Note: the PDK is modified. The flow below ran on ASAP7 with modified .lib files, in which the cells' delays, pin capacitances and power were randomly rescaled. The results are therefore not those of the original ASAP7. The other PDK files (.lef, .gds, wire RC) are unchanged.

==> config.mk <==
export PLATFORM = asap7
export DESIGN_NAME = mem_line_transfer_ctrl_flat
export DESIGN_NICKNAME = d
export VERILOG_FILES = /design/src/rtl/mem_line_transfer_ctrl_if.sv /design/src/rtl/mem_line_transfer_ctrl.sv /design/src/flat_wrapper.sv
export SDC_FILE = /design/constraint.sdc
export NUM_CORES = 1
export LEC_CHECK = 0
export ABC_CLOCK_PERIOD_IN_PS = 244
export CAP_MARGIN = 20
export CORE_ASPECT_RATIO = 1.75
export CORE_UTILIZATION = 50
export CORNER = TC
export DETAILED_ROUTE_END_ITERATION = 12
export DONT_BUFFER_PORTS = 1
export PLACE_DENSITY = 0.79
export SYNTH_ARGS = -nofsm -noshare
export SYNTH_HDL_FRONTEND = slang
export SYNTH_SLANG_ARGS = --single-unit
export TC_NLDM_LIB_FILES = /design/modified/asap7sc7p5t_AO_RVT_TT_nldm_211120.lib /design/modified/asap7sc7p5t_INVBUF_RVT_TT_nldm_220122.lib /design/modified/asap7sc7p5t_OA_RVT_TT_nldm_211120.lib /design/modified/asap7sc7p5t_SIMPLE_RVT_TT_nldm_211120.lib /design/modified/asap7sc7p5t_SEQ_RVT_TT_nldm_220123.lib
export TNS_END_PERCENT = 50
==> constraint.sdc <==
# times in ps, capacitances in fF
create_clock -name clk -period 244 [get_ports clk]
set_clock_uncertainty 5 [all_clocks]
set_input_delay 12.2 -clock clk [delete_from_list [all_inputs] [get_ports clk]]
set_output_delay 12.2 -clock clk [all_outputs]
set_load 0.5 [all_outputs]
==> src/rtl/mem_line_transfer_ctrl_if.sv <==
// mem_line_transfer_ctrl_if
//   Bundles the cache-side request/response handshake and the word-wide
//   synchronous memory port of the line transfer controller.
//   Modports:
//     master - the transfer controller: takes requests, issues memory accesses
//     slave  - the environment: cache requester plus the memory itself
//   Signals:
//     req_valid/req_write/req_addr/req_wdata  cache request (line write data
//                                              word i at [i*DW +: DW])
//     req_ready                               controller idle, can accept
//     resp_valid/resp_rdata                   one-cycle completion, last read line
//     mem_address/mem_data_in/mem_write_enable  word access to memory
//     mem_data_out                            memory read data, one edge after address
interface mem_line_transfer_ctrl_if #(
    parameter int WORDS_PER_LINE = 4,
    parameter int ADDR_WIDTH     = 32,
    parameter int DATA_WIDTH     = 32
);
    logic                                 req_valid;
    logic                                 req_write;
    logic [ADDR_WIDTH-1:0]                req_addr;
    logic [DATA_WIDTH*WORDS_PER_LINE-1:0] req_wdata;
    logic                                 req_ready;
    logic                                 resp_valid;
    logic [DATA_WIDTH*WORDS_PER_LINE-1:0] resp_rdata;
    logic [ADDR_WIDTH-1:0]                mem_address;
    logic [DATA_WIDTH-1:0]                mem_data_in;
    logic                                 mem_write_enable;
    logic [DATA_WIDTH-1:0]                mem_data_out;

    modport master (
        input  req_valid, req_write, req_addr, req_wdata, mem_data_out,
        output req_ready, resp_valid, resp_rdata,
               mem_address, mem_data_in, mem_write_enable
    );

    modport slave (
        output req_valid, req_write, req_addr, req_wdata, mem_data_out,
        input  req_ready, resp_valid, resp_rdata,
               mem_address, mem_data_in, mem_write_enable
    );
endinterface

==> src/rtl/mem_line_transfer_ctrl.sv <==
// mem_line_transfer_ctrl
//   Initiator side of a word-addressed synchronous memory with a one-cycle
//   registered read. Takes one whole-line read or write request from the
//   cache, turns it into WORDS_PER_LINE consecutive word accesses inside the
//   line, and finishes with a single-cycle resp_valid pulse. A read line is
//   returned on resp_rdata and held there until the next read replaces it.
//   Ports:
//     clk    rising-edge clock
//     reset  synchronous, active-high
//     bus    mem_line_transfer_ctrl_if.master (request, response, memory port)
module mem_line_transfer_ctrl #(
    parameter int WORDS_PER_LINE = 4,
    parameter int ADDR_WIDTH     = 32,
    parameter int DATA_WIDTH     = 32
) (
    input  logic                      clk,
    input  logic                      reset,
    mem_line_transfer_ctrl_if.master  bus
);
    localparam int IDX_W  = $clog2(WORDS_PER_LINE);
    localparam int LINE_W = DATA_WIDTH * WORDS_PER_LINE;
    localparam logic [IDX_W-1:0] LAST_IDX = IDX_W'(WORDS_PER_LINE - 1);

    typedef enum logic [2:0] {
        IDLE,
        WRITE,
        READ,
        DRAIN,
        RESP
    } state_t;

    state_t                       state;
    logic [IDX_W-1:0]             cnt;
    logic [IDX_W-1:0]             prev_idx;
    logic [ADDR_WIDTH-IDX_W-1:0]  line_addr;
    logic [LINE_W-1:0]            wr_line;
    logic [LINE_W-1:0]            rd_line;
    logic                         ready_q;
    logic                         resp_q;
    logic                         write_q;

    // The word offset inside a line comes from the counter, never from the request.
    logic unused_addr_bits;
    assign unused_addr_bits = ^bus.req_addr[IDX_W-1:0];

    // Read data arrives one edge after its address, so it belongs to the previous word.
    assign prev_idx = cnt - 1'b1;

    // Control FSM: walks the words of a line, assembles read data and keeps
    // the handshake flags registered alongside the state they describe.
    always_ff @(posedge clk) begin
        if (reset) begin
            state     <= IDLE;
            cnt       <= '0;
            line_addr <= '0;
            wr_line   <= '0;
            rd_line   <= '0;
            ready_q   <= 1'b1;
            resp_q    <= 1'b0;
            write_q   <= 1'b0;
        end else begin
            case (state)
                IDLE: begin
                    if (bus.req_valid) begin
                        line_addr <= bus.req_addr[ADDR_WIDTH-1:IDX_W];
                        wr_line   <= bus.req_wdata;
                        cnt       <= '0;
                        ready_q   <= 1'b0;
                        if (bus.req_write) begin
                            state   <= WRITE;
                            write_q <= 1'b1;
                        end else begin
                            state   <= READ;
                        end
                    end
                end
                WRITE: begin
                    cnt <= cnt + 1'b1;
                    if (cnt == LAST_IDX) begin
                        state   <= RESP;
                        write_q <= 1'b0;
                        resp_q  <= 1'b1;
                    end
                end
                READ: begin
                    if (cnt != '0) begin
                        rd_line[int'(prev_idx)*DATA_WIDTH +: DATA_WIDTH] <= bus.mem_data_out;
                    end
                    cnt <= cnt + 1'b1;
                    if (cnt == LAST_IDX) begin
                        state <= DRAIN;
                    end
                end
                DRAIN: begin
                    rd_line[int'(LAST_IDX)*DATA_WIDTH +: DATA_WIDTH] <= bus.mem_data_out;
                    state  <= RESP;
                    resp_q <= 1'b1;
                end
                RESP: begin
                    state   <= IDLE;
                    resp_q  <= 1'b0;
                    ready_q <= 1'b1;
                end
                default: begin
                    state   <= IDLE;
                    cnt     <= '0;
                    resp_q  <= 1'b0;
                    ready_q <= 1'b1;
                    write_q <= 1'b0;
                end
            endcase
        end
    end

    // The counter replaces the low address bits, so a line never carries into
    // the next one, including the top line of the address space.
    assign bus.mem_address      = {line_addr, cnt};
    assign bus.mem_data_in      = wr_line[int'(cnt)*DATA_WIDTH +: DATA_WIDTH];
    // Gating with reset keeps the reset edge itself from committing a word.
    assign bus.mem_write_enable = write_q && !reset;
    assign bus.req_ready        = ready_q;
    assign bus.resp_valid       = resp_q;
    assign bus.resp_rdata       = rd_line;
endmodule
==> src/flat_wrapper.sv <==
// flat-port wrapper written by rule: the top's interface ports become plain ports
module mem_line_transfer_ctrl_flat 
#(
    parameter int WORDS_PER_LINE = 4,
    parameter int ADDR_WIDTH     = 32,
    parameter int DATA_WIDTH     = 32
)
  (clk, reset, bus_req_valid, bus_req_write, bus_req_addr, bus_req_wdata, bus_mem_data_out, bus_req_ready, bus_resp_valid, bus_resp_rdata, bus_mem_address, bus_mem_data_in, bus_mem_write_enable);
  mem_line_transfer_ctrl_if #(.WORDS_PER_LINE(WORDS_PER_LINE), .ADDR_WIDTH(ADDR_WIDTH), .DATA_WIDTH(DATA_WIDTH)) bus_i ();
  input  logic clk;
  input  logic reset;
  input wire logic [$bits(bus_i.req_valid)-1:0] bus_req_valid;
  input wire logic [$bits(bus_i.req_write)-1:0] bus_req_write;
  input wire logic [$bits(bus_i.req_addr)-1:0] bus_req_addr;
  input wire logic [$bits(bus_i.req_wdata)-1:0] bus_req_wdata;
  input wire logic [$bits(bus_i.mem_data_out)-1:0] bus_mem_data_out;
  output wire logic [$bits(bus_i.req_ready)-1:0] bus_req_ready;
  output wire logic [$bits(bus_i.resp_valid)-1:0] bus_resp_valid;
  output wire logic [$bits(bus_i.resp_rdata)-1:0] bus_resp_rdata;
  output wire logic [$bits(bus_i.mem_address)-1:0] bus_mem_address;
  output wire logic [$bits(bus_i.mem_data_in)-1:0] bus_mem_data_in;
  output wire logic [$bits(bus_i.mem_write_enable)-1:0] bus_mem_write_enable;
  assign bus_i.req_valid = bus_req_valid;
  assign bus_i.req_write = bus_req_write;
  assign bus_i.req_addr = bus_req_addr;
  assign bus_i.req_wdata = bus_req_wdata;
  assign bus_i.mem_data_out = bus_mem_data_out;
  assign bus_req_ready = bus_i.req_ready;
  assign bus_resp_valid = bus_i.resp_valid;
  assign bus_resp_rdata = bus_i.resp_rdata;
  assign bus_mem_address = bus_i.mem_address;
  assign bus_mem_data_in = bus_i.mem_data_in;
  assign bus_mem_write_enable = bus_i.mem_write_enable;
  mem_line_transfer_ctrl #(.WORDS_PER_LINE(WORDS_PER_LINE), .ADDR_WIDTH(ADDR_WIDTH), .DATA_WIDTH(DATA_WIDTH)) u_core (.clk(clk), .reset(reset), .bus(bus_i));
endmodule
==> asap7_excerpts/config.mk <==
# Some lines of asap7/config.mk
# A value set with ?= is a default, which the design's own settings replace.
export DONT_USE_CELLS          = *x1p*_ASAP7* *xp*_ASAP7*
export DONT_USE_CELLS          += SDF* ICG*
export MIN_ROUTING_LAYER       ?= M2
export MIN_CLK_ROUTING_LAYER   ?= M4
export MAX_ROUTING_LAYER       ?= M7
==> asap7_excerpts/tech.lef <==
# Some lines of asap7/lef/asap7_tech_1x_201209.lef
LAYER M1
  TYPE ROUTING ;
  DIRECTION VERTICAL ;
  PITCH 0.036 ;
  WIDTH 0.018 ;
END M1
LAYER M2
  TYPE ROUTING ;
  DIRECTION HORIZONTAL ;
  WIDTH 0.018 ;
  PITCH 0.045 0.036 ;
END M2
LAYER M3
  TYPE ROUTING ;
  DIRECTION VERTICAL ;
  PITCH 0.036 ;
  WIDTH 0.018 ;
END M3
LAYER M4
  TYPE ROUTING ;
  DIRECTION HORIZONTAL ;
  PITCH 0.048 ;
  WIDTH 0.024 ;
END M4
LAYER M5
  TYPE ROUTING ;
  DIRECTION VERTICAL ;
  PITCH 0.048 ;
  WIDTH 0.024 ;
END M5
LAYER M6
  TYPE ROUTING ;
  DIRECTION HORIZONTAL ;
  PITCH 0.064 ;
  WIDTH 0.032 ;
END M6
LAYER M7
  TYPE ROUTING ;
  DIRECTION VERTICAL ;
  PITCH 0.064 ;
  WIDTH 0.032 ;
  TYPE ROUTING ;
  DIRECTION VERTICAL ;
END M7
# Some lines of asap7/lef/asap7sc7p5t_28_R_1x_220121a.lef
SITE asap7sc7p5t
  CLASS CORE ;
  SIZE 0.054 BY 0.270 ;
END asap7sc7p5t
==> asap7_excerpts/setRC.tcl <==
# Some lines of asap7/setRC.tcl
# Resistance in kohm and capacitance in fF, per um of wire. Final timing uses extracted values instead.
set_layer_rc -layer M2 -resistance 4.62311E-02 -capacitance 1.84542E-01
set_layer_rc -layer M3 -resistance 3.63251E-02 -capacitance 1.53955E-01
set_layer_rc -layer M4 -resistance 2.03083E-02 -capacitance 1.89434E-01
set_layer_rc -layer M5 -resistance 1.93005E-02 -capacitance 1.71593E-01
set_layer_rc -layer M6 -resistance 1.18619E-02 -capacitance 1.76146E-01
set_layer_rc -layer M7 -resistance 1.25311E-02 -capacitance 1.47030E-01
set_wire_rc -signal -resistance 3.23151E-02 -capacitance 1.73323E-01
set_wire_rc -clock -resistance 5.13971E-02 -capacitance 1.44549E-01
==> asap7_excerpts/modified/cells.lib <==
/* Modified .lib (not the original ASAP7 values) */
/* Excerpt of the modified library that the flow read. Cells: for some kinds of gate, the type with
   the most total area after synthesis of run 1. Some cells of the worst setup path after layout of
   run 1 are included. Delay tables are given for some arcs of that path, cut to the rows and
   columns near its slews and loads. Where several tables fit an arc's edges, the slowest sets its
   delay; tables that set no delay on this path are left out. Further tables are examples, with
   their first few index points only. All files have the units and conditions of the first.
   Everything else is left out. */
/* /design/modified/asap7sc7p5t_AO_RVT_TT_nldm_211120.lib (modified) */
library (asap7sc7p5t_AO_RVT_TT_nldm_211120) {
  delay_model : table_lookup;
  capacitive_load_unit (1,ff);
  leakage_power_unit : "1pW";
  time_unit : "1ps";
  voltage_unit : "1V";
  nom_voltage : 0.7;
  lu_table_template (delay_template_7x7_x1) {
    variable_1 : input_net_transition;
    variable_2 : total_output_net_capacitance;
  }
  cell (AO21x1_ASAP7_75t_R) {
    area : 0.08748;
    leakage_power () {
      value : 232.959;
    }
    pin (Y) {
      direction : output;
      function : "(A1 * A2) + (B)";
      max_capacitance : 46.08;
      timing () {
        related_pin : "A2";
        timing_sense : positive_unate;
        timing_type : combinational;
        cell_rise (delay_template_7x7_x1) {
          index_1 ("20, 40, 80");
          index_2 ("1.44, 2.88, 5.76");
          values ( \
            "16.6639, 20.766, 28.5871", \
            "19.4502, 23.6573, 31.5316", \
            "23.2599, 27.4305, 35.3536" \
          );
        }
      }
    }
    pin (A1) {
      direction : input;
      capacitance : 0.767314;
    }
    pin (A2) {
      direction : input;
      capacitance : 0.786628;
    }
    pin (B) {
      direction : input;
      capacitance : 0.787617;
    }
  }
}
/* /design/modified/asap7sc7p5t_INVBUF_RVT_TT_nldm_220122.lib (modified) */
library (asap7sc7p5t_INVBUF_RVT_TT_nldm_211120) {
  lu_table_template (delay_template_7x7_x1) {
    variable_1 : input_net_transition;
    variable_2 : total_output_net_capacitance;
  }
  cell (BUFx12f_ASAP7_75t_R) {
    area : 0.26244;
    pin (Y) {
      direction : output;
      function : "A";
      max_capacitance : 368.64;
      timing () {
        related_pin : "A";
        timing_sense : positive_unate;
        timing_type : combinational;
        cell_fall (delay_template_7x7_x1) {
          index_1 ("20, 40, 80");
          index_2 ("11.52, 23.04");
          values ( \
            "19.6642, 22.8864", \
            "24.6204, 27.9317", \
            "31.4823, 34.9426" \
          );
        }
      }
    }
    pin (A) {
      direction : input;
      capacitance : 2.71774;
    }
  }
  cell (BUFx2_ASAP7_75t_R) {
    area : 0.0729;
    leakage_power () {
      value : 291.952;
    }
    pin (Y) {
      direction : output;
      function : "A";
      max_capacitance : 92.16;
    }
    pin (A) {
      direction : input;
      capacitance : 0.619764;
    }
  }
  cell (BUFx6f_ASAP7_75t_R) {
    area : 0.1458;
    pin (Y) {
      direction : output;
      function : "A";
      max_capacitance : 184.32;
      timing () {
        related_pin : "A";
        timing_sense : positive_unate;
        timing_type : combinational;
        cell_fall (delay_template_7x7_x1) {
          index_1 ("10, 20");
          index_2 ("11.52, 23.04, 46.08");
          values ( \
            "19.437, 24.9486, 35.4646", \
            "22.3423, 27.8408, 38.3414" \
          );
        }
      }
    }
    pin (A) {
      direction : input;
      capacitance : 1.39533;
    }
  }
  cell (INVx1_ASAP7_75t_R) {
    area : 0.04374;
    leakage_power () {
      value : 98.2249;
    }
    pin (Y) {
      direction : output;
      function : "!A";
      max_capacitance : 46.08;
      timing () {
        related_pin : "A";
        timing_sense : negative_unate;
        timing_type : combinational;
        cell_rise (delay_template_7x7_x1) {
          index_1 ("5, 10, 20");
          index_2 ("0.72, 1.44");
          values ( \
            "6.28551, 8.95554", \
            "7.91642, 10.5705", \
            "10.5498, 13.8944" \
          );
        }
      }
    }
    pin (A) {
      direction : input;
      capacitance : 0.923693;
    }
  }
}
/* /design/modified/asap7sc7p5t_OA_RVT_TT_nldm_211120.lib (modified) */
library (asap7sc7p5t_OA_RVT_TT_nldm_211120) {
  lu_table_template (delay_template_7x7_x1) {
    variable_1 : input_net_transition;
    variable_2 : total_output_net_capacitance;
  }
  power_lut_template (power_template_7x7_x1) {
    variable_1 : input_transition_time;
    variable_2 : total_output_net_capacitance;
  }
  cell (OA211x2_ASAP7_75t_R) {
    area : 0.11664;
    leakage_power () {
      value : 267.774;
    }
    pin (Y) {
      direction : output;
      function : "(A1 * B * C) + (A2 * B * C)";
      max_capacitance : 92.16;
      internal_power () {
        related_pin : "C";
        when : "(!A1 * A2 * B)";
        rise_power (power_template_7x7_x1) {
          index_1 ("5, 10");
          index_2 ("1.44, 2.88, 5.76");
          values ( \
            "0.125891, 0.130026, 0.13531", \
            "0.124573, 0.128801, 0.134447" \
          );
        }
      }
    }
    pin (A1) {
      direction : input;
      capacitance : 0.507616;
    }
    pin (A2) {
      direction : input;
      capacitance : 0.537584;
    }
    pin (B) {
      direction : input;
      capacitance : 0.409564;
    }
    pin (C) {
      direction : input;
      capacitance : 0.420632;
    }
  }
  cell (OAI21x1_ASAP7_75t_R) {
    area : 0.11664;
    pin (Y) {
      direction : output;
      function : "(!A1 * !A2) + (!B)";
      max_capacitance : 46.08;
      timing () {
        related_pin : "B";
        timing_sense : negative_unate;
        timing_type : combinational;
        when : "(!A1 * A2)";
        cell_rise (delay_template_7x7_x1) {
          index_1 ("10, 20, 40");
          index_2 ("1.44, 2.88, 5.76");
          values ( \
            "6.91903, 9.1059, 13.482", \
            "9.20738, 11.9162, 16.3048", \
            "12.4049, 16.1359, 21.8081" \
          );
        }
      }
    }
    pin (A1) {
      direction : input;
      capacitance : 1.1569;
    }
    pin (A2) {
      direction : input;
      capacitance : 0.990597;
    }
    pin (B) {
      direction : input;
      capacitance : 1.30072;
    }
  }
}
/* /design/modified/asap7sc7p5t_SIMPLE_RVT_TT_nldm_211120.lib (modified) */
library (asap7sc7p5t_SIMPLE_RVT_TT_nldm_211120) {
  lu_table_template (delay_template_7x7_x1) {
    variable_1 : input_net_transition;
    variable_2 : total_output_net_capacitance;
  }
  power_lut_template (power_template_7x7_x1) {
    variable_1 : input_transition_time;
    variable_2 : total_output_net_capacitance;
  }
  cell (AND3x1_ASAP7_75t_R) {
    area : 0.08748;
    leakage_power () {
      value : 163.231;
    }
    pin (Y) {
      direction : output;
      function : "(A * B * C)";
      max_capacitance : 46.08;
      timing () {
        related_pin : "A";
        timing_sense : positive_unate;
        timing_type : combinational;
        cell_rise (delay_template_7x7_x1) {
          index_1 ("5, 10");
          index_2 ("0.72, 1.44, 2.88");
          values ( \
            "18.1797, 21.319, 26.688", \
            "19.2552, 22.4338, 27.7411" \
          );
        }
      }
    }
    pin (A) {
      direction : input;
      capacitance : 0.648731;
    }
    pin (B) {
      direction : input;
      capacitance : 0.608317;
    }
    pin (C) {
      direction : input;
      capacitance : 0.607519;
    }
  }
  cell (MAJx2_ASAP7_75t_R) {
    area : 0.13122;
    leakage_power () {
      value : 322.491;
    }
    pin (Y) {
      direction : output;
      function : "(A * B) + (A * C) + (B * C)";
      max_capacitance : 92.16;
      timing () {
        related_pin : "A";
        timing_sense : positive_unate;
        timing_type : combinational;
        cell_rise (delay_template_7x7_x1) {
          index_1 ("5, 10");
          index_2 ("1.44, 2.88");
          values ( \
            "17.4452, 20.5408", \
            "18.6327, 21.7222" \
          );
        }
      }
    }
    pin (A) {
      direction : input;
      capacitance : 0.705189;
    }
    pin (B) {
      direction : input;
      capacitance : 1.3307;
    }
    pin (C) {
      direction : input;
      capacitance : 1.13163;
    }
  }
  cell (NAND2x1_ASAP7_75t_R) {
    area : 0.08748;
    leakage_power () {
      value : 176.997;
    }
    pin (Y) {
      direction : output;
      function : "(!A) + (!B)";
      max_capacitance : 46.08;
      timing () {
        related_pin : "A";
        timing_sense : negative_unate;
        timing_type : combinational;
        cell_rise (delay_template_7x7_x1) {
          index_1 ("5, 10, 20");
          index_2 ("0.72, 1.44, 2.88");
          values ( \
            "10.6884, 13.7415, 19.6965", \
            "12.4553, 15.6086, 21.5437", \
            "16.2232, 19.3171, 25.3257" \
          );
        }
      }
      internal_power () {
        related_pin : "B";
        rise_power (power_template_7x7_x1) {
          index_1 ("5, 10");
          index_2 ("0.72, 1.44");
          values ( \
            "0.145421, 0.151206", \
            "0.1397, 0.144233" \
          );
        }
      }
    }
    pin (A) {
      direction : input;
      capacitance : 1.35655;
    }
    pin (B) {
      direction : input;
      capacitance : 1.35675;
    }
  }
  cell (NOR2x1_ASAP7_75t_R) {
    area : 0.08748;
    leakage_power () {
      value : 132.121;
    }
    pin (Y) {
      direction : output;
      function : "(!A * !B)";
      max_capacitance : 46.08;
      timing () {
        related_pin : "A";
        timing_sense : negative_unate;
        timing_type : combinational;
        cell_rise (delay_template_7x7_x1) {
          index_1 ("5, 10");
          index_2 ("0.72, 1.44");
          values ( \
            "9.68598, 12.614", \
            "11.2552, 14.2064" \
          );
        }
      }
    }
    pin (A) {
      direction : input;
      capacitance : 1.28174;
    }
    pin (B) {
      direction : input;
      capacitance : 1.30199;
    }
  }
  cell (OR2x2_ASAP7_75t_R) {
    area : 0.08748;
    leakage_power () {
      value : 174.216;
    }
    pin (Y) {
      direction : output;
      function : "(A) + (B)";
      max_capacitance : 92.16;
      timing () {
        related_pin : "A";
        timing_sense : positive_unate;
        timing_type : combinational;
        cell_fall (delay_template_7x7_x1) {
          index_1 ("5, 10, 20");
          index_2 ("1.44, 2.88");
          values ( \
            "24.2235, 27.7945", \
            "25.6532, 29.2136", \
            "28.3602, 31.9228" \
          );
        }
      }
    }
    pin (A) {
      direction : input;
      capacitance : 0.673934;
    }
    pin (B) {
      direction : input;
      capacitance : 0.692616;
    }
  }
  cell (XNOR2x2_ASAP7_75t_R) {
    area : 0.16038;
    leakage_power () {
      value : 260.191;
    }
    pin (Y) {
      direction : output;
      function : "(A * B) + (!A * !B)";
      max_capacitance : 92.16;
      timing () {
        related_pin : "A";
        timing_sense : positive_unate;
        timing_type : combinational;
        when : "B";
        cell_rise (delay_template_7x7_x1) {
          index_1 ("5, 10");
          index_2 ("1.44, 2.88, 5.76");
          values ( \
            "19.2159, 22.4589, 28.0281", \
            "20.2291, 23.4716, 29.0419" \
          );
        }
      }
    }
    pin (A) {
      direction : input;
      capacitance : 1.05047;
    }
    pin (B) {
      direction : input;
      capacitance : 1.01558;
    }
  }
}
/* /design/modified/asap7sc7p5t_SEQ_RVT_TT_nldm_220123.lib (modified) */
library (asap7sc7p5t_SEQ_RVT_TT_nldm_220123) {
  lu_table_template (delay_template_7x7) {
    variable_1 : input_net_transition;
    variable_2 : total_output_net_capacitance;
  }
  power_lut_template (passive_power_template_7x1) {
    variable_1 : input_transition_time;
  }
  cell (DFFHQNx1_ASAP7_75t_R) {
    area : 0.2916;
    leakage_power () {
      value : 457.177;
    }
    pin (QN) {
      direction : output;
      function : "IQN";
      max_capacitance : 46.08;
    }
    pin (CLK) {
      direction : input;
      capacitance : 0.650388;
      internal_power () {
        when : "(!D * !QN)";
        fall_power (passive_power_template_7x1) {
          index_1 ("5, 10");
          values ( \
            "0.464808, 0.462028" \
          );
        }
      }
    }
    pin (D) {
      direction : input;
      capacitance : 0.765586;
    }
    ff (IQN,IQNN) {
      clocked_on : "CLK";
      next_state : "!D";
    }
  }
  cell (DFFHQNx3_ASAP7_75t_R) {
    area : 0.32076;
    pin (QN) {
      direction : output;
      function : "IQN";
      max_capacitance : 92.16;
      timing () {
        related_pin : "CLK";
        timing_sense : non_unate;
        timing_type : rising_edge;
        cell_fall (delay_template_7x7) {
          index_1 ("10, 20");
          index_2 ("5.76, 11.52");
          values ( \
            "60.9515, 69.9846", \
            "63.4805, 72.5142" \
          );
        }
      }
    }
    pin (CLK) {
      direction : input;
      capacitance : 0.651109;
    }
    pin (D) {
      direction : input;
      capacitance : 0.765392;
    }
    ff (IQN,IQNN) {
      clocked_on : "CLK";
      next_state : "!D";
    }
  }
}
(results with the modified .lib)
### Use of the excerpt's cells after synthesis of run 1

Instances and area:

| library cell | count | area (um2) |
|---|---|---|
| DFFHQNx1 | 294 | 85.730 |
| OA211x2 | 320 | 37.325 |
| NAND2x1 | 322 | 28.169 |
| INVx1 | 199 | 8.704 |
| BUFx2 | 68 | 4.957 |
| OAI21x1 | 32 | 3.732 |
| AO21x1 | 37 | 3.237 |
| OR2x2 | 33 | 2.887 |
| BUFx6f | 12 | 1.750 |
| AND3x1 | 3 | 0.262 |
| NOR2x1 | 3 | 0.262 |
| XNOR2x2 | 1 | 0.160 |
| MAJx2 | 1 | 0.131 |
| types not in the excerpt (14) | 59 | 5.992 |
| all cells | 1384 | 183.300 |

### Slew, load and delay along the final worst setup path of run 1

Extracted parasitics: loads include the wires, and delays are computed at the effective capacitance, not at the whole load.

| launch | value |
|---|---|
| kind | register to output |
| launch clock arrival | 73.4 ps |

Arcs:

| library cell | arc | edge in and out | wire delay to the input (ps) | input transition (ps) | load capacitance (fF) | arc delay (ps) |
|---|---|---|---|---|---|---|
| DFFHQNx3 | CLK -> QN | rise -> fall | 0.0 | 19.2 | 7.42 | 65.6 |
| BUFx12f | A -> Y | fall -> fall | 0.6 | 34.2 | 15.69 | 23.5 |
| BUFx6f | A -> Y | fall -> fall | 2.8 | 16.1 | 12.29 | 20.9 |
| OR2x2 | A -> Y | fall -> fall | 1.8 | 17.2 | 1.77 | 28.3 |
| OAI21x1 | B -> Y | fall -> rise | 0.3 | 13.2 | 1.99 | 8.5 |
| AO21x1 | A2 -> Y | rise -> rise | 0.3 | 20.4 | 1.56 | 17.0 |

| at the end point | value |
|---|---|
| arrival time | 243.3 ps |
| required time | 226.8 ps |
| setup slack | -16.5 ps |

(results with the modified .lib)
==> results of run 1 <==
Yosys cell counts, types with 3 or more instances:
master,instances
NAND2x1,322
OA211x2,320
DFFHQNx1,294
INVx1,199
BUFx2,68
AO21x1,37
OR2x2,33
OAI21x1,32
BUFx3,27
BUFx4f,12
BUFx6f,12
AND3x1,3
NOR2x1,3
OR3x1,3
OR4x1,3
cells by family (layout without fill, tap and decap cells):
kind of cell | after synthesis | after routing | share of synthesized area, %
adders and majority gates | 1 | 1 | 0.0716
and+or+nand+nor | 371 | 371 | 17.8
xor gates and xnor gates | 2 | 2 | 0.175
AOI/OAI and AO/OA | 397 | 397 | 24.7
buffers and inverters | 319 | 997 | 10.5
DFF | 294 | 294 | 46.8
repair_timing:
item	CTS	global route
pin swaps	22	9
setup buffers	11	2
endpoints found under the setup margin	33	102
endpoints found under the hold margin	292	171
hold buffers	312	375
resized for setup	56	37
cloned	8	3
worst max-delay path: cells and delay by family (launching register included):
| family | cells | cell delay, ps |
|---|---|---|
| DFF | 1 | 66 |
| buffers and inverters | 2 | 44 |
| and+or+nand+nor | 1 | 28 |
| AOI/OAI and AO/OA | 2 | 25 |
state kept, by name (all words and copies together) (netlist names):
name                   cells
u_core.state               3
u_core.wr_line           128
u_core.bus.req_ready       1
u_core.bus.resp_rdata    128
u_core.line_addr          30
u_core.write_q             1
u_core.bus.resp_valid      1
u_core.cnt                 2
power groups by stage:
stage / clock network, uW / registers [uW] / logic (uW)
floorplan: 0 / 1910 / 1190
global placement: 0 / 1930 / 1280
detailed placement: 0 / 1940 / 1300
CTS: 1010 / 1900 / 1490
global route: 1040 / 1930 / 1730
finish: 1010 / 1920 / 1670
metrics by stage:
stage / TNS [ps] / utilization, % / hold slack [ps]
detailed placement: 0 / 51.3 / 7.75
floorplan: 0 / - / 5.59
global route: -1149 / 68.7 / -19.7
global placement: 0 / 51.3 / 8.04
CTS: -501 / 60.5 / -53.6
finish: -567 / 68.7 / -16.3
worst paths after layout:
path / from / slack [ps] / to / depth (start not counted)
max reg2reg: u_core.cnt[0]$_SDFFE_PP0P_ / -16 / u_core.bus.resp_rdata[87]$_SDFFE_PP0P_ / 8
min reg2reg: u_core.bus.resp_valid$_SDFFE_PP0P_ / 36 / u_core.bus.resp_valid$_SDFFE_PP0P_ / 1
max: u_core.cnt[0]$_SDFFE_PP0P_ / -17 / bus_mem_data_in[7] / 5
min: bus_req_addr[13] / -16 / u_core.line_addr[11]$_SDFFE_PP0P_ / 4
cell type report:
| type | instances | area (um2) |
|---|---|---|
| Timing Repair Buffer | 771 | 63.5 |
| Multi-Input combinational cell | 771 | 79.0 |
| Tap cell | 186 | 5.42 |
| Sequential cell | 294 | 85.8 |
| Inverter | 200 | 8.86 |
| Fill cell | 1289 | 113 |
| Clock buffer | 22 | 5.57 |
| Clock inverter | 4 | 0.569 |
metal layers:
metal,track usage (%),share of wire (%)
M7,0.0125,0.069
M2,25.0,29
M6,0,0
M4,5.05,14
M3,25.9,51
M5,4.25,5.9
==> summary.md, run 1 <==
| Metric | Value |
|---|---|
| Yosys warnings | `1` |
| Die Y | `27.3 um` |
| DR WL/cell | `2.56 um` |
| Post-synthesis sequential area ratio | `46.8%` |
| Largest net degree at the start of global routing | `78` |
| GRT overflow | `0` |
| Residual DRC | `0` |
| Post-layout min period | `261 ps` |
| Status | `complete, but fails checks` |
| WL M3 | `2920 um` |
| Slowest-stage cell, CP | `DFFHQNx3` |
| Max VDD drop | `8.00 mV` |
| Clock network power share | `22.0%` |
| IO Pins | `391` |
| Synth Instances | `1384` |
| Most common cell after layout, fill and taps aside | `BUFx2` |
| Cell area after synthesis | `183 um2` |
| Commonest cells after routing, fill and taps aside | `687 x BUFx2, 320 x OA211x2, 311 x NAND2x1, 292 x DFFHQNx1, 197 x INVx1` |
| Design area | `249 um2` |
| Unrepaired setup endpoints after global routing | `true` |
| Critical Path End Type | `output port` |
| Share of cells above drive strength 1 | `56.9%` |
| Layout area overhead | `35.6%` |
| Cell Rows | `93` |
| Input/output buffers | `0` |
| Placed insts | `1513` |
| Initial Utilization | `50.6%` |
| WP data required | `227 ps` |
| Worst path max stage delay | `66 ps` |
| Largest area contributor in the netlist | `DFFHQNx1` |
| Vias in the first global route | `13100` |
| Setup WS post-layout | `-16.5 ps` |
| Setup violators final | `64` |
| Ys flop type | `DFFHQNx1` |
| Total number of vias | `16300` |
| Hold WS | `-16.3 ps` |
| WL M2 | `1670 um` |
| Critical path peak fanout | `9` |
| Worst Max-Slew Pin Slew | `113 ps` |
| Routed length on M4 | `826 um` |
| DP Worst Slack | `7.80 ps` |
| DP Wirelength | `2970 um` |
| CORE AREA | `362 um2` |
| Num CTS Buffers | `16` |
| Syn Area/Cell | `0.132 um2` |
| TritonCTS clock tree | `built` |
| Failing checks | `negative hold slack, negative setup slack` |
| Drt pass-1 iters | `4` |
| Number of distinct library cells after synthesis | `27` |
| Clock H-tree levels | `1` |
| Sequential share of power | `41.7%` |
| Clock transition at the registers of the reported paths | `21 ps` |
| GPL Wtd Cong | `0.602` |
| Final wirelength | `5760 um` |
| Sw Ratio | `41.5%` |
| First-pass GRT wire length | `7130 um` |
| Leak | `0.473 uW` |
| Max cap viols | `0` |
| Clock Latency Late Sink | `73 ps` |
| Final instance count without filler cells | `2248` |
| Final ANT Viol Nets | `0` |
| Synth Register Bits | `294` |
| PnR Total Power | `4600 uW` |
| ANT cells | `0` |
| Placed inst area | `186 um2` |
| Total Routing Usage GR | `12.4%` |
| Synth top area share | `46.8%` |
| Worst setup SP type | `flop` |
| PwrDens | `18500 mW/mm2` |
| Critical path arrival | `243 ps` |
| Clock root buffer | `BUFx8` |
| CTS Sinks | `294` |
| Initial drt markers | `360` |
| CP cell instances | `BUFx12f, BUFx6f, OR2x2, OAI21x1, AO21x1` |
| Final #Nets | `2250` |
| Gate power share | `36.3%` |
| Fin crit share | `107%` |
| Die width | `16.5 um` |
| Ranking of synthesized cells by area | `DFFHQNx1 47%, OA211x2 20%, NAND2x1 15%` |
| Max-slew headroom | `64.5%` |
| Hold Path Class | `in -> reg` |
| Hold Vio Cnt, Final | `130` |
| Fmax | `3840 MHz` |
| Avg Vias per Cell | `7.25` |
| Ys async rst share | `0%` |
| Final Max Tran Viols | `0` |
| Die footprint | `450 um2` |
| Setup CP Type | `reg -> out` |
| Pint | `2690 uW` |
| Net Sw Power | `1910 uW` |
| Post-Syn Nets | `1580` |
| Maximum buffer depth of the clock tree | `3` |
(Power assumes the default switching activity.)
==> run 2, diff against run 1 <==
REMOVE_ABC_BUFFERS = 1   (was not set)
(results with the modified .lib)
==> run 2 against run 1 <==
  * The flow still finishes with violations (negative hold slack, negative setup slack)
  * Critical path depth grew 2
  * Utilization fell by 1.1 points
  * Routed wire length is 3.4% lower
  * Combinational power shrank 2%
  * Via count down 1.5%
  * Global-route usage shrank 0.59 points
==> summary.md, run 2 (synthesis gave the netlist of run 1 again) <==
| Metric | Value |
|---|---|
| Leak | `0.452 uW (-4.5%)` |
| Hold path cells | `4 (unchanged)` |
| Setup WS post-layout | `-9.84 ps (+6.66 ps)` |
| Max cap viols | `0 (unchanged)` |
| Max VDD drop | `8.55 mV (+7.0%)` |
| Routed length on M4 | `839 um (+1.6%)` |
| Layout area overhead | `33.4%` |
| Largest net degree at the start of global routing | `119 (+53%)` |
| Hold Path Class | `in -> reg` |
| Crit path buf inv count | `3 (+1)` |
| Final #Nets | `2232 (-0.80%)` |
| Cell Rows | `93 (unchanged)` |
| Initial Utilization | `50.6% (unchanged)` |
| Most frequent CP cell | `BUFx6f` |
| Highest routed layer | `M5` |
| Total number of vias | `16100 (-1.5%)` |
| Most common cell after layout, fill and taps aside | `BUFx2` |
| Clock H-tree levels | `1 (unchanged)` |
| Unrepaired setup endpoints after global routing | `true` |
| TritonCTS clock tree | `built` |
| Setup CP Type | `reg -> reg` |
| Hold WS | `-17.9 ps (-1.60 ps)` |
| Worst setup SP type | `flop` |
| Num CTS Buffers | `16 (unchanged)` |
| Total Routing Usage GR | `11.8% (-0.59 points)` |
| IO Pins | `391 (unchanged)` |
| Final Max Tran Viols | `0 (unchanged)` |
| Die width | `16.5 um (unchanged)` |
| WL M3 | `2830 um (-2.8%)` |
| ANT cells | `0 (unchanged)` |
| Worst Max-Slew Pin Slew | `208 ps (+94.7 ps)` |
| Worst path depth | `7 (+2)` |
| CTS Sinks | `294 (unchanged)` |
| Drt pass-1 iters | `4 (unchanged)` |
| Clock Latency Late Sink | `73 ps (about the same)` |
| DP Worst Slack | `10.9 ps (+3.08 ps)` |
| Residual DRC | `0 (unchanged)` |
| CP delay by family, top | `simple AND/OR/NAND/NOR gates` |
| Die footprint | `450 um2 (unchanged)` |
| GPL Wtd Cong | `0.594 (-1.4%)` |
| Design area | `245 um2 (-1.7%)` |
| Commonest cells after routing, fill and taps aside | `683 x BUFx2, 321 x NAND2x1, 320 x OA211x2, 293 x DFFHQNx1, 197 x INVx1` |
| Placed inst area | `185 um2 (-0.36%)` |
| Final wirelength | `5560 um (-3.4%)` |
| GRT overflow | `0 (unchanged)` |
| Fin crit share | `104% (-2.7 points)` |
| CP cell instances | `BUFx3, OR2x2, OR3x1, BUFx6f, BUFx6f, NAND2x1, OA211x2` |
| Initial drt markers | `396 (+10%)` |
| PwrDens | `18600 mW/mm2 (+0.82%)` |
| Max-slew headroom | `35.0% (-30 points)` |
| Final ANT Viol Nets | `0 (unchanged)` |
| Critical Path End Type | `flop` |
| Clock root buffer | `BUFx8` |
| Die Y | `27.3 um (unchanged)` |
| Worst path max stage delay | `61 ps (-5 ps)` |
| Failing checks | `negative hold slack, negative setup slack` |
| Fmax | `3940 MHz (+2.6%)` |
| Post-layout min period | `254 ps (-6.66 ps)` |
| Slowest-stage cell, CP | `DFFHQNx3` |
| DP Wirelength | `2830 um (-4.8%)` |
| Input/output buffers | `0 (unchanged)` |
| Setup violators final | `55 (-14%)` |
| Critical path peak fanout | `11 (+2)` |
| Clock transition at the registers of the reported paths | `25 ps (+4 ps)` |
| Hold Vio Cnt, Final | `138 (+6.2%)` |
| Share of cells above drive strength 1 | `56.1% (-0.87 points)` |
| PnR Total Power | `4560 uW (-0.85%)` |
| DR WL/cell | `2.49 um (-2.7%)` |
| Status | `complete, but fails checks` |
| Maximum buffer depth of the clock tree | `3 (unchanged)` |
| WL M2 | `1650 um (-1.3%)` |
| Critical path arrival | `309 ps (+66 ps)` |
| First-pass GRT wire length | `6870 um (-3.7%)` |
| R2R cell count | `7 (-1)` |
| Vias in the first global route | `13000 (-1.0%)` |
| CORE AREA | `362 um2 (unchanged)` |
| WP data required | `299 ps (+73 ps)` |
| Avg Vias per Cell | `7.19 (-0.75%)` |
## run 2: cell types whose count changed in the layout (fill, tap and decap cells not counted), moves of 3 or more
cell     delta
NAND2x2    -10
BUFx3       -6
BUFx2       -4
BUFx6f      -3
INVx4       +5
BUFx4f      +8
NAND2x1    +10
BUFx12f     -9
BUFx4       -5
## run 2: layout make-up
class	count	area, um2
multi-input combinational	771	78.4
tap	186	5.42
inverter	200	8.84
sequential	294	85.8
fill	1215	118
clock buffer	19	5.31
timing repair buffer	753	60.1
clock inverter	9	0.671
## run 2: per-layer routing
layer / global-route usage (%) / vias up
M7: 0 / -
M6: 0 / 0
M5: 3.24 / 0
M4: 5.60 / 250
M3: 24.1 / 1621
M2: 24.6 / 8294
M1: - / 5885
## run 2: stage by stage
stage / cells / utilization [%] / TNS (ps)
finish: 2232 / 67.5 / -298
detailed placement: 1508 / 51.2 / 0
CTS: 1858 / 59.8 / -108
floorplan: 1265 / - / -288949
global placement: 1508 / 51.2 / 0
global route: 2232 / 67.5 / -743
## run 2: repair_timing
action | in CTS | in global routing
pin swaps | 12 | 2
endpoints found under the setup margin | 32 | 97
hold endpoints to repair | 293 | 169
resized for setup | 42 | 18
hold buffers | 310 | 373
setup buffers | 5 | 1
cloned | 7 | 0
## run 2: report_power, final
part | internal [uW] | leakage (uW) | switching (uW) | total [uW]
Sequential | 1590 | 0.131 | 316 | 1910
Clock | 384 | 0.0191 | 637 | 1020
Combinational | 680 | 0.302 | 948 | 1630
Total | 2660 | 0.452 | 1900 | 4560
## run 2: worst paths after layout
kind	start	to	slack [ps]
setup / recovery	u_core.cnt[0]$_SDFFE_PP0P_	u_core.bus.resp_rdata[92]$_SDFFE_PP0P_	-10
hold / removal	bus_req_addr[18]	u_core.line_addr[16]$_SDFFE_PP0P_	-18
setup reg to reg	u_core.cnt[0]$_SDFFE_PP0P_	u_core.bus.resp_rdata[92]$_SDFFE_PP0P_	-10
hold reg to reg	u_core.bus.resp_valid$_SDFFE_PP0P_	u_core.bus.resp_valid$_SDFFE_PP0P_	37
## run 2: worst min-delay path: stages
cell	delay, ps
BUFx2	12
BUFx2	14
BUFx2	14
OA211x2	23
==> run 3, diff against run 2 <==
CORE_ASPECT_RATIO = not set   (was 1.75)
(results with the modified .lib)
==> run 3 against run 2 <==
  * The flow still finishes with violations (negative hold slack, negative setup slack)
  * Clock-buffer cell count increased by 43
  * Non-clock buffer count decreased by 16
  * Via count rose by 2.2%
  * Die area decreased by 0.67%
  * Final area grew 0.64%
  * Cell count fell by 1.2%
  * Global-route usage is 0.40 points higher
  * Setup slack got worse by 22 ps
  * Maximum frequency down 7.9%
  * Critical path depth fell by 1
  * Worst hold slack lost 2.5 ps
  * Critical path type unchanged
  * Critical endpoint is now u_core.wr_line[22]$_SDFFE_PP0P_
==> summary.md, run 3 (synthesis gave the netlist of run 1 again) <==
| Metric | Value |
|---|---|
| Hold Path Class | `in -> reg` |
| Max cap viols | `0 (unchanged)` |
| Initial Utilization | `50.7% (+0.10 points)` |
| Num CTS Buffers | `37 (+21)` |
| Clock Latency Late Sink | `80 ps (+7 ps)` |
| DP Worst Slack | `5.66 ps (-5.21 ps)` |
| Clock H-tree levels | `2 (+1)` |
| Total Routing Usage GR | `12.2% (+0.40 points)` |
| Failing checks | `negative hold slack, negative setup slack` |
| CTS Sinks | `294 (unchanged)` |
| Die footprint | `447 um2 (-0.67%)` |
| Drt pass-1 iters | `4 (unchanged)` |
| First-pass GRT wire length | `7120 um (+3.6%)` |
| Layout area overhead | `34.2%` |
| PwrDens | `19300 mW/mm2 (+3.6%)` |
| Initial drt markers | `379 (-4.3%)` |
| Die width | `21.1 um (+28%)` |
| Leak | `0.461 uW (+2.1%)` |
| Commonest cells after routing, fill and taps aside | `674 x BUFx2, 320 x OA211x2, 315 x NAND2x1, 293 x DFFHQNx1, 197 x INVx1` |
| Unrepaired setup endpoints after global routing | `true` |
| M4 Resource Use GR | `6.57% (+0.97 points)` |
| Worst path max stage delay | `51 ps (-10 ps)` |
| Critical path peak fanout | `51 (+40)` |
| Final ANT Viol Nets | `0 (unchanged)` |
| Final wirelength | `5670 um (+2.0%)` |
| GRT M2 Usage | `25.7% (+1.2 points)` |
| Total number of vias | `16400 (+2.2%)` |
| Design area | `246 um2 (+0.64%)` |
| TritonCTS clock tree | `built` |
| Fin crit share | `113% (+8.9 points)` |
| Filler cells | `1272 (+4.7%)` |
| Maximum buffer depth of the clock tree | `3 (unchanged)` |
| IO Pins | `391 (unchanged)` |
| Setup CP Type | `reg -> reg` |
| Input/output buffers | `0 (unchanged)` |
| Status | `complete, but fails checks` |
| Hold WS | `-20.4 ps (-2.49 ps)` |
| Cell Rows | `70 (-25%)` |
| Critical Path End Type | `flop` |
| Max VDD drop | `7.66 mV (-10%)` |
| WL M3 | `2770 um (-2.1%)` |
| Final Max Tran Viols | `0 (unchanged)` |
| GRT overflow | `0 (unchanged)` |
| M3 Usage GRT | `23.4% (-0.71 points)` |
| DP Wirelength | `2780 um (-1.8%)` |
| Final instance count without filler cells | `2205 (-1.2%)` |
| Residual DRC | `0 (unchanged)` |
| WL M2 | `1690 um (+2.1%)` |
| GPL Wtd Cong | `0.596 (+0.42%)` |
| Vias in the first global route | `13100 (+1.0%)` |
| Worst setup SP type | `flop` |
| Avg Vias per Cell | `7.44 (+3.5%)` |
| Slowest-stage cell, CP | `DFFHQNx1` |
| Final #Nets | `2237 (+0.22%)` |
| Setup WS post-layout | `-31.6 ps (-21.8 ps)` |
| Share of cells above drive strength 1 | `56.8% (+0.74 points)` |
| Clock transition at the registers of the reported paths | `16 ps (-8 ps)` |
| Setup total negative slack | `-1044 ps (-746 ps)` |
| Worst Max-Slew Pin Slew | `125 ps (-83.3 ps)` |
| CP cell instances | `NAND2x2, OR3x1, BUFx6f, BUFx12f, NAND2x1, OA211x2` |
| Largest net degree at the start of global routing | `63 (-47%)` |
| Hold Vio Cnt, Final | `156 (+13%)` |
| Routed length on M4 | `889 um (+6.0%)` |
| Die Y | `21.1 um (-23%)` |
| CORE AREA | `361 um2 (-0.21%)` |
| Critical path arrival | `339 ps (+29 ps)` |
| DR WL/cell | `2.57 um (+3.2%)` |
| Placed insts | `1453 (-3.6%)` |
| Setup violators final | `62 (+13%)` |
| Placed inst area | `183 um2 (-1.1%)` |
| WP data required | `307 ps (+8 ps)` |
| Fmax | `3630 MHz (-7.9%)` |
| Post-layout min period | `276 ps (+21.8 ps)` |
| Most common cell after layout, fill and taps aside | `BUFx2` |
| ANT cells | `0 (unchanged)` |
| Most used routing layer | `M2` |
| Clock root buffer | `BUFx4` |
| Max-slew headroom | `61.0% (+26 points)` |
## run 3: worst paths after layout
check / startpoint / end / slack [ps] / depth (start not counted)
max reg2reg: u_core.state[2]$_SDFFE_PP0P_ / u_core.wr_line[22]$_SDFFE_PP0P_ / -32 / 6
min reg2reg: u_core.bus.resp_valid$_SDFFE_PP0P_ / u_core.bus.resp_valid$_SDFFE_PP0P_ / 38 / 1
min: bus_req_wdata[1] / u_core.wr_line[1]$_SDFFE_PP0P_ / -20 / 4
max: u_core.state[2]$_SDFFE_PP0P_ / u_core.wr_line[22]$_SDFFE_PP0P_ / -32 / 6
## run 3: per-stage QoR
step	power (uW)	util, %
5_1_grt	4870	68.1
2_1_floorplan	2340	-
3_3_place_gp	3180	50.7
6_report	4750	68.1
4_1_cts	4520	60.0
3_5_place_dp	3200	50.7
## run 3: metal layers
metal	part of all wire (%)	vias up
M1	-	5909
M2	30	8488
M3	49	1694
M4	16	312
M5	5.4	8
M6	0.25	0
M7	0	-
## run 3: report_power, final
part | switching [uW] | internal (uW) | total, uW | leakage [uW]
logic | 946 | 671 | 1620 | 0.304
clock network | 644 | 569 | 1210 | 0.0267
registers | 322 | 1600 | 1920 | 0.131
total | 1910 | 2840 | 4750 | 0.461
## run 3: layout make-up
class / count / area (um2) / share of cell area, %
clock buffer: 62 / 9.27 / 3.77
clock inverter: 1 / 0.0583 / 0.0237
inverter: 200 / 8.82 / 3.58
multi-input combinational: 771 / 78.8 / 32.0
sequential: 294 / 85.8 / 34.9
tap: 140 / 4.08 / 1.66
timing repair buffer: 737 / 59.3 / 24.1
## run 3: repair_timing
item	in CTS	in global routing
gates cloned	5	3
resized for setup	26	20
endpoints found under the hold margin	294	168
endpoints found under the setup margin	33	101
hold buffers	306	368
pin swaps	14	9
setup buffers	4	3
## run 3: worst max-delay path: cells and delay by family (launching register included)
family	cells	cell delay (ps)
compound gates	1	26
buf+inv	2	45
flops	1	51
simple gates	3	92
